<file path="src/rtl/fifo_sync_flags_pkg.sv">
// Shared FIFO definitions: default geometry, log2 helper, pointer compares and
// the per-cycle operation encoding used by the FIFO variants.
package fifo_sync_flags_pkg;

    localparam int DEF_FIFO_W    = 8;
    localparam int DEF_FIFO_D    = 8;
    localparam int DEF_AF_THRESH = 6;
    localparam int DEF_AE_THRESH = 2;

    // {write accepted, read accepted}
    typedef enum logic [1:0] {
        OP_IDLE = 2'b00,
        OP_RD   = 2'b01,
        OP_WR   = 2'b10,
        OP_BOTH = 2'b11
    } fifo_op_e;

    function automatic int clog2(input int value);
        int result;
        result = 0;
        for (int i = 0; i < 31; i++) begin
            if ((1 << i) < value) result = i + 1;
        end
        return result;
    endfunction

    // Pointers carry one wrap bit above addr_w address bits.
    function automatic logic ptrs_empty(input logic [31:0] wr, input logic [31:0] rd);
        return wr == rd;
    endfunction

    function automatic logic ptrs_full(input logic [31:0] wr, input logic [31:0] rd,
                                       input int addr_w);
        logic [31:0] mask;
        mask = (32'd1 << addr_w) - 32'd1;
        return (((wr ^ rd) & mask) == 32'd0) && (wr[addr_w] != rd[addr_w]);
    endfunction

endpackage

</file>
<file path="src/rtl/fifo_mem.sv">
// FIFO storage: FIFO_D x FIFO_W flop array, one synchronous write port and
// one asynchronous read port.
module fifo_mem #(
    parameter int FIFO_W = 8,
    parameter int FIFO_D = 8,
    parameter int ADDR_W = 3
) (
    input  logic              clk_i,
    input  logic              write_en,
    input  logic [ADDR_W-1:0] wr_addr,
    input  logic [FIFO_W-1:0] wr_data,
    input  logic [ADDR_W-1:0] rd_addr,
    output logic [FIFO_W-1:0] rd_data
);

    logic [FIFO_W-1:0] mem [FIFO_D];

    // NOTE: storage has no reset; the empty/full flags guard every read, so
    // stale contents are never observed and a reset tree is not needed here.
    always_ff @(posedge clk_i) begin
        if (write_en) mem[wr_addr] <= wr_data;
    end

    assign rd_data = mem[rd_addr];

endmodule

</file>
<file path="src/rtl/fifo_sync_flags.sv">
// Single-clock FIFO with fill count, almost flags and sticky error flags.
// Define FIFO_FWFT_EN for first-word-fall-through reads; default is registered read.
module fifo_sync_flags
    import fifo_sync_flags_pkg::*;
#(
    parameter int FIFO_W    = DEF_FIFO_W,
    parameter int FIFO_D    = DEF_FIFO_D,
    parameter int AF_THRESH = DEF_AF_THRESH,
    parameter int AE_THRESH = DEF_AE_THRESH
) (
    input  logic                      clk_i,
    input  logic                      rst_i,
    input  logic                      write_en,
    input  logic [FIFO_W-1:0]         data_in,
    input  logic                      read_en,
    input  logic                      clr_err_i,
    output logic [FIFO_W-1:0]         data_out,
    output logic                      data_valid,
    output logic                      empty,
    output logic                      full,
    output logic                      almost_empty,
    output logic                      almost_full,
    output logic [clog2(FIFO_D):0]    count,
    output logic                      overflow,
    output logic                      underflow
);

    localparam int ADDR_W = clog2(FIFO_D);
    localparam int CNT_W  = ADDR_W + 1;
    localparam logic [CNT_W-1:0] AF_CNT = CNT_W'(AF_THRESH);
    localparam logic [CNT_W-1:0] AE_CNT = CNT_W'(AE_THRESH);

    logic [CNT_W-1:0]  wr_ptr, rd_ptr, wr_ptr_next, rd_ptr_next, count_next;
    logic [FIFO_W-1:0] rd_data;
    logic              wr_ok, rd_ok;
    fifo_op_e          op;

    // Full blocks writes even when a read frees a slot in the same cycle.
    assign wr_ok = write_en && !full;
    assign rd_ok = read_en && !empty;
    assign op    = fifo_op_e'({wr_ok, rd_ok});

    // NOTE: every always_comb output gets a default first so no path leaves it
    // unassigned, which would otherwise infer a latch.
    always_comb begin
        wr_ptr_next = wr_ptr;
        rd_ptr_next = rd_ptr;
        count_next  = count;
        case (op)
            OP_WR: begin
                wr_ptr_next = wr_ptr + 1'b1;
                count_next  = count + 1'b1;
            end
            OP_RD: begin
                rd_ptr_next = rd_ptr + 1'b1;
                count_next  = count - 1'b1;
            end
            OP_BOTH: begin
                wr_ptr_next = wr_ptr + 1'b1;
                rd_ptr_next = rd_ptr + 1'b1;
            end
            default: ;
        endcase
    end

    // NOTE: state registers use non-blocking assignments so every flop samples
    // the pre-edge values regardless of statement order.
    always_ff @(posedge clk_i) begin
        if (rst_i) begin
            wr_ptr       <= '0;
            rd_ptr       <= '0;
            count        <= '0;
            empty        <= 1'b1;
            full         <= 1'b0;
            almost_empty <= 1'b1;
            almost_full  <= 1'b0;
        end else begin
            wr_ptr       <= wr_ptr_next;
            rd_ptr       <= rd_ptr_next;
            count        <= count_next;
            empty        <= ptrs_empty(32'(wr_ptr_next), 32'(rd_ptr_next));
            full         <= ptrs_full(32'(wr_ptr_next), 32'(rd_ptr_next), ADDR_W);
            almost_empty <= count_next <= AE_CNT;
            almost_full  <= count_next >= AF_CNT;
        end
    end

    // Sticky errors: a set in the same cycle as a clear takes priority.
    always_ff @(posedge clk_i) begin
        if (rst_i) begin
            overflow  <= 1'b0;
            underflow <= 1'b0;
        end else begin
            if (write_en && full) overflow <= 1'b1;
            else if (clr_err_i)   overflow <= 1'b0;
            if (read_en && empty) underflow <= 1'b1;
            else if (clr_err_i)   underflow <= 1'b0;
        end
    end

    fifo_mem #(
        .FIFO_W (FIFO_W),
        .FIFO_D (FIFO_D),
        .ADDR_W (ADDR_W)
    ) u_mem (
        .clk_i   (clk_i),
        .write_en(wr_ok),
        .wr_addr (wr_ptr[ADDR_W-1:0]),
        .wr_data (data_in),
        .rd_addr (rd_ptr[ADDR_W-1:0]),
        .rd_data (rd_data)
    );

`ifdef FIFO_FWFT_EN
    assign data_out   = empty ? '0 : rd_data;
    assign data_valid = !empty;
`else
    always_ff @(posedge clk_i) begin
        if (rst_i) begin
            data_out   <= '0;
            data_valid <= 1'b0;
        end else begin
            data_valid <= rd_ok;
            if (rd_ok) data_out <= rd_data;
        end
    end
`endif

endmodule

</file>
<file path="config.mk">
export PLATFORM = ihp-sg13g2
export DESIGN_NAME = fifo_sync_flags
export DESIGN_NICKNAME = d
export VERILOG_FILES = /design/src/rtl/fifo_sync_flags_pkg.sv /design/src/rtl/fifo_mem.sv /design/src/rtl/fifo_sync_flags.sv
export SDC_FILE = /design/constraint.sdc
export NUM_CORES = 1
export LEC_CHECK = 0
export ABC_AREA = 1
export ABC_CLOCK_PERIOD_IN_PS = 1200
export BUFFER_PORTS_ARGS = -buffer_cell sg13g2_buf_2
export CORE_ASPECT_RATIO = 1.2
export CORE_MARGIN = 25
export CORE_UTILIZATION = 45
export DETAILED_ROUTE_END_ITERATION = 6
export MAX_ROUTING_LAYER = Metal4
export SYNTH_ARGS = -nofsm -noshare
export SYNTH_HDL_FRONTEND = slang
export SYNTH_SLANG_ARGS = --single-unit
</file>
<file path="constraint.sdc">
create_clock -name clk_i -period 1.2 [get_ports clk_i]
set_input_delay 0.06 -clock clk_i [delete_from_list [all_inputs] [get_ports clk_i]]
set_output_delay 0.06 -clock clk_i [all_outputs]
set_load 0.05 [all_outputs]
</file>
==> results of run 1 <==
-- final timing paths --
path / from / end / cells after the start
min: data_in[6] / u_mem.mem[7][6] / 3
min reg2reg: u_mem.mem[4][4] / u_mem.mem[4][4] / 2
max: rst_i / underflow / 6
max reg2reg: full / almost_empty / 12
-- cells by family after synthesis --
group / Yosys count / synth area share [%]
buffers and inverters: 44 / 3.90
AOI/OAI and AO/OA: 103 / 12.8
xor gates and xnor gates: 13 / 2.50
other: 1 / 0.0963
and+or+nand+nor: 203 / 21.5
DFF: 91 / 59.1
-- stage by stage --
step,TNS (ns),worst slack [ns],cell area (um2)
global placement,0,0.00413,8680
global route,0,0.00233,9610
detailed placement,-0.168,-0.0677,8680
finish,0,0.0749,9610
floorplan,0,0.0109,8190
CTS,0,0.00211,9550
-- state kept, by name, indices dropped and copies added (netlist names) --
signal	count
underflow	1
almost_full	1
full	1
almost_empty	1
overflow	1
empty	1
u_mem.mem	64
count	4
rd_ptr	4
data_out	8
wr_ptr	4
data_valid	1
-- what timing repair did --
| item | CTS | global route |
|---|---|---|
| setup buffers | 0 | 5 |
| gates resized for setup | 1 | 7 |
| endpoints found under the setup margin | 4 | 40 |
| hold buffers | 5 | 0 |
| pin swaps | 0 | 2 |
| hold endpoints to repair | 5 | 0 |
-- power groups by stage --
stage	sequential, W	combinational, W	clock, W
after CTS	0.00498	0.000954	0.00297
final	0.00497	0.000960	0.00292
after global placement	0.00500	0.000902	0
after floorplan	0.00507	0.000565	0
after detailed placement	0.00501	0.000936	0
after global routing	0.00501	0.00108	0.00308
-- metal layers --
| metal | global-route usage [%] | wire length (um) | up-vias |
|---|---|---|---|
| Metal5 | - | 0 | - |
| Metal2 | 16.2 | 7670 | 1547 |
| Metal3 | 9.11 | 5750 | 65 |
| Metal4 | 0 | 485 | 0 |
| Metal1 | - | - | 1847 |
-- cell usage after synthesis --
| master | n |
|---|---|
| sg13g2_a21oi_1 | 35 |
| sg13g2_a221oi_1 | 4 |
| sg13g2_a22oi_1 | 5 |
| sg13g2_and2_1 | 2 |
| sg13g2_and3_1 | 1 |
| sg13g2_buf_1 | 17 |
| sg13g2_buf_2 | 3 |
| sg13g2_buf_4 | 1 |
| sg13g2_dfrbpq_1 | 91 |
| sg13g2_inv_1 | 21 |
| sg13g2_inv_2 | 2 |
| sg13g2_nand2_1 | 93 |
| sg13g2_nand2_2 | 3 |
| sg13g2_nand2b_1 | 26 |
| sg13g2_nand3_1 | 38 |
| sg13g2_nand4_1 | 2 |
| sg13g2_nor2_1 | 36 |
| sg13g2_nor2_2 | 2 |
| sg13g2_o21ai_1 | 59 |
| sg13g2_tiehi | 1 |
| sg13g2_xnor2_1 | 9 |
| sg13g2_xor2_1 | 4 |
-- area by class of cell --
type | count | area, um2 | area share, %
tie | 91 | 660 | 6.87
sequential | 91 | 4460 | 46.4
clock buffer | 17 | 749 | 7.80
clock inverter | 5 | 27.2 | 0.283
inverter | 23 | 129 | 1.34
multi-input combinational | 319 | 2800 | 29.1
timing repair buffer | 87 | 789 | 8.21
-- critical path, delay by kind of cell --
family | cells | cell delay (ns)
buffers and inverters | 5 | 1.13
AOI/OAI and AO/OA | 1 | 0.11
==> summary by stage, run 1 <==
CTS
CTS saw 91 sinks. CTS built an H-tree with a depth of 4. No sink is reached through more buffers than the 2 on the longest clock path. The number of buffers inserted during clock tree synthesis is 17.

Clock-pin slew was measured on the worst setup and hold paths at 0.03 ns. The CTS tree is built. At the later pin of the worst-skew pair, clock insertion delay measures 0.29 ns.

The clock root buffer master is sg13g2_buf_8.

STA
The max-fanout violation count is 1. The transition at the pin with the smallest max-transition slack is 0.195 ns. The tightest hold margin is 0.0775 ns. The final period utilization is 93.8%.

The final count of negative-setup-slack endpoints is 0. The max-slew violation count is 0. Setup repair after global routing left no endpoint under its margin. The hold violation count in the final report is 0. Headroom to the max-slew limit came out at 92.2%.

The clock skew is 0.00340 ns. Static timing analysis puts the maximum clock frequency at 889 MHz. The worst path in the final design needs a cycle of 1.13 ns, including I/O delays and setup.

Finish
Cells fill 58.4% of the core in the end. The diode insertion count for antenna repair is 0. Leaving out fill and tap cells, the most frequent cells in the layout are 91 x sg13g2_dfrbpq_1, 91 x sg13g2_tiehi, 90 x sg13g2_nand2_1.

The final layout contains 643 nets. In the final layout, the share of cells above drive strength 1 is 11.7%. The layout has 889 filler cells. The layout-stage area growth over the synthesis result is 27.5%.

The number of standard cells in the final layout excluding fillers is 633.

Logic synthesis
Averaged over all synthesized cells, the footprint is 16.6 um2. By area the synthesized netlist is led by sg13g2_dfrbpq_1 59%, sg13g2_nand2_1 9.0%, sg13g2_o21ai_1 7.1%. Summing the sequential cell areas from Yosys gives 59.1% of the chip area. The number of synthesized register bits is 91. The total of warnings raised by yosys is 1.

The largest total area in the synthesized netlist belongs to sg13g2_dfrbpq_1. The netlist area before placement is 7540 um2. In the synthesized netlist, the number of instances is 455. Of the post-synthesis cell area, the dominant cell type holds 59.1%.

The synthesized netlist contains 22 unique library cells.

GRT
The via count of the first global-routing pass was 3594. The number of antenna violations at the first check in global routing is 0. After global routing the overflow that remains totals 0. Entering global routing, the biggest net connects 17 pins. The overall fraction of global-route tracks in use is 8.51%. The first global-routing pass estimated 22600 um of wire.

Power and ir drop
Summed over all nets, the switching power comes to 0.00168 W. The worst voltage drop across the vdd grid is 14000 uV. The share of total power dissipated in the clock network is 33.0%. The cell-internal power is 0.00717 W. Sequential cells burn 56.2% of the power. The part of the power in combinational logic is 10.9%. The total power is 0.00885 W.

The leakage power is 480 nW. The switching part of the total is 18.9%. Dividing total power by cell area gives a power density of 921 nW/um2.

Placed design
The number of placed instances, taps included, is 601. The weighted congestion at the end of routability-driven global placement is 0.633. The quantity of I/O buffers inserted on ports is 31. The total half-perimeter wirelength after legalization and detailed placement is 10900 um.

Routing
The number of search-and-repair iterations in the first detailed-routing pass is 4. The via density per instance is 5.46. The average wire length per cell after detail routing is 22.0 um. For this block, the initial DRC count from the detailed router was 193. The detailed-route wire length is 13900 um. For this run, design rule violations remaining after detail routing come to 0. The remaining number of nets flagged by the antenna check after routing is 0. The final route contains 3459 vias.

Outcome
The flow ran to the end, but the final reports show violations. The checks that failed: fanout limit.

Worst hold path
In this run the worst hold path is classified as in -> reg.

Critical path
The flop-to-flop setup slack is 0.11 ns. Data on the critical path is required at its endpoint by 1.38 ns. STA classifies the critical path startpoint as an input port. STA classifies the critical path endpoint as a flop. Along the worst path, the maximum fanout reaches 8. The cell with the largest stage delay on the worst path is sg13g2_dlygate4sd3_1. The category of the most critical setup path is in -> reg. On the worst path, the slowest cell contributes a delay of 0.39 ns. The arrival time at the worst endpoint is 1.30 ns. Traced cell by cell, the critical path runs through dlygate4sd3_1 > buf_2 > buf_1 > buf_1 > a21oi_1 > dlygate4sd3_1.

Floorplan
From bottom edge to top edge, the die measures 192 um. The tap cell instance count is 0. Measured along the x axis, the die boundary spans 168 um. The core box area is 16400 um2.

The total die area is 32200 um2. In this run the core area contains 37 standard-cell rows. The number of I/O pins is 32. The effective utilization at floorplan is 45.8%.

Run
The max-cap violation count is 0.
Power figures use the tool's default switching activity.
==> inputs of run 2 (changes only) <==
--- a/config.mk
+++ b/config.mk
@@ -8,7 +8,6 @@
 export ABC_AREA = 1
 export ABC_CLOCK_PERIOD_IN_PS = 1200
 export BUFFER_PORTS_ARGS = -buffer_cell sg13g2_buf_2
-export CORE_ASPECT_RATIO = 1.2
 export CORE_MARGIN = 25
 export CORE_UTILIZATION = 45
 export DETAILED_ROUTE_END_ITERATION = 6
==> summary by stage, run 2 (synthesized netlist as in run 1, its figures left out) <==
STA
The final count of negative-setup-slack endpoints was 0 (unchanged). The transition at the pin with the smallest max-transition slack is 0.239 ns (+0.0434 ns). The remaining max-slew budget at the tightest pin is 90.5% (-1.7 points).

The clock skew is 0.00497 ns (+0.00156 ns). The highest clock rate came to 910 MHz (+2.4%). The hold violation count in the final report was 0 (unchanged).

The final period utilization is 91.6% (-2.2 points). The max-slew violation count was 0 (unchanged). The final critical delay including setup and external delays is 1.10 ns (-0.0259 ns).

The max-fanout violation count was 1 (unchanged).

GRT
The total congestion overflow is 0 (unchanged). The number of antenna violations at the first check in global routing is 0 (unchanged). The overall fraction of global-route tracks in use was 8.64% (+0.14 points). The maximum number of pins on one net before global-route repair is 17 (unchanged). The wire length of the first global-routing pass is 22400 um (-0.48%). The via count of the first global-routing pass is 3546 (-1.3%).

Finish
The layout-stage area growth over the synthesis result is 22.3%. The proportion of layout cells with a drive suffix above 1 was 12.0% (+0.35 points). The most flop-heavy register is u_mem.mem. The final net count came to 633 (-1.6%). The number of flip-flops under the largest register name is 64 (unchanged). The largest registers in the layout are u_mem.mem (64), data_out (8). The number of standard cells in the final layout excluding fillers is 623 (-1.6%). The summed area of non-filler cells in the final layout was 9220 um2 (-4.1%). The library cells used most frequently in the layout, excluding fill and tap cells, are 92 x sg13g2_nand2_1, 91 x sg13g2_dfrbpq_1, 91 x sg13g2_tiehi. The diode insertion count for antenna repair came to 0 (unchanged). The most common cell after layout, fill and taps aside is sg13g2_nand2_1.

Floorplan
The vertical die dimension was 179 um (-6.4%). The row count was 33 (-11%). The number of I/O pins was 32 (unchanged). The tap cell instance count is 0 (unchanged). The effective utilization at floorplan is 47.0% (+1.1 points). The die span in x is 179 um (+6.7%). The total die area is 32200 um2 (-0.17%). The core box area is 16000 um2 (-2.4%).

Routing
The number of search-and-repair iterations in the first detailed-routing pass is 4 (unchanged). The initial DRC count came to 109 (-44%). The number of vias after detailed routing came to 3377 (-2.4%).

The remaining number of nets flagged by the antenna check after routing came to 0 (unchanged). The DRC violations left was 0 (unchanged). The detailed-route wire length came to 14400 um (+3.7%). The average wire length per cell after detail routing is 23.1 um (+5.4%).

The via density per instance is 5.42 (-0.80%).

Critical path
The worst setup path is of the reg -> reg kind. The origin of the worst setup path is full. The largest individual stage delay along the critical path comes from the cell sg13g2_dfrbpq_1. The type of origin of the critical path is a flop. The launching point of the worst reg2reg path is full. The largest delay contributor family on the critical path is simple AND/OR/NAND/NOR gates. The worst stage delay on the critical path is 0.19 ns (-0.20 ns). The signal on the critical path passes through inv_2 > nand2_2 > inv_2 > nand2_2 > inv_1 > and3_1 > buf_2 > nor2_1 > a21oi_1.

The arrival time at the worst endpoint is 1.31 ns (about the same). The maximum net fanout on the critical path came to 8 (unchanged). The number of buffers and inverters on the critical path was 4 (-1). The data required time of the critical path is 1.41 ns (+0.03 ns). The capturing element type of the critical path is a flop.

CTS
The deepest level of the CTS H-tree is 4 (unchanged). The clock insertion delay at the later pin of the skew report is 0.34 ns (+0.05 ns). The clock slew seen by the registers of the worst setup and hold paths is 0.04 ns (about the same). The buffer levels on the longest clock path was 2 (unchanged). The CTS tree is built. The clock root buffer master is sg13g2_buf_4. The number of sinks on the clock net is 91 (unchanged).

The number of buffers inserted during clock tree synthesis is 17 (unchanged).

Placed design
The area after detailed placement is 8690 um2 (+0.10%). The total half-perimeter wirelength after legalization and detailed placement is 11000 um (+0.94%). The weighted congestion at the end of routability-driven global placement is 0.567 (-10%). The number of cells after detailed placement was 595 (-1.0%). The quantity of I/O buffers inserted on ports is 31 (unchanged).

Outcome
The run finished, with violations left. The final reports fail on fanout limit.

Worst hold path
The path class of the lowest-slack min-delay path is in -> reg. The worst hold path begins at data_in[7].

Run
The max-cap violation count is 0 (unchanged).

Power and ir drop
The areal power density over the cells is 835 nW/um2 (-9.3%). The worst voltage drop across the vdd grid is 12200 uV (-13%). The leakage power was 470 nW (-2.1%).
==> run 2: where the power goes <==
group	internal [W]	total, W	switching [W]
Clock	0.00102	0.00177	0.000756
Sequential	0.00478	0.00496	0.000178
Combinational	0.000361	0.000956	0.000595
Total	0.00616	0.00769	0.00153
==> run 2: worst paths after layout <==
| kind | endpoint | slack, ns | depth (start not counted) |
|---|---|---|---|
| max reg2reg | u_mem.mem[5][1] | 0.10 | 9 |
| min reg2reg | u_mem.mem[4][7] | 0.29 | 2 |
| max | u_mem.mem[5][1] | 0.10 | 9 |
| min | u_mem.mem[7][7] | 0.03 | 3 |
==> run 2: area by class of cell <==
cell class              count  area, um2
fillers                   895       6830
flip-flops and latches     91       4460
multi-input cells         319       2790
repair buffers             77        757
tie cells                  91        660
clock buffers              17        392
inverters                  23        129
clock inverters             5       27.2
==> run 2: repair_timing <==
action,in CTS,in global routing
gates resized for setup,0,5
endpoints found under the hold margin,5,0
hold buffers,4,0
setup buffers,0,2
setup endpoints to repair,0,12
==> run 2: metrics by stage <==
stage | TNS [ns] | worst slack (ns) | hold WS (ns) | power (W) | utilization [%]
after CTS | 0 | 0.0247 | 0.0272 | 0.00773 | 57.2
after global routing | -0.0640 | -0.0227 | 0.0276 | 0.00798 | 57.4
after detailed placement | 0 | 0.0376 | 0.238 | 0.00595 | 54.2
after global placement | 0 | 0.0543 | 0.232 | 0.00592 | 54.2
after floorplan | 0 | 0.0109 | 0.124 | 0.00564 | -
final | 0 | 0.101 | 0.0264 | 0.00769 | 57.4
==> run 2: tightest hold or removal path, delay by kind of cell <==
kind / cells / cell delay, ns
buffers and inverters: 2 / 0.15
AOI/OAI and AO/OA: 1 / 0.08
==> run 2: per-layer routing <==
layer / GRT usage (%) / wire length [um] / vias to the layer above
Metal2: 15.0 / 7780 / 1530
Metal1: - / - / 1819
Metal3: 10.4 / 6540 / 28
Metal5: - / 0 / -
Metal4: 0 / 94 / 0
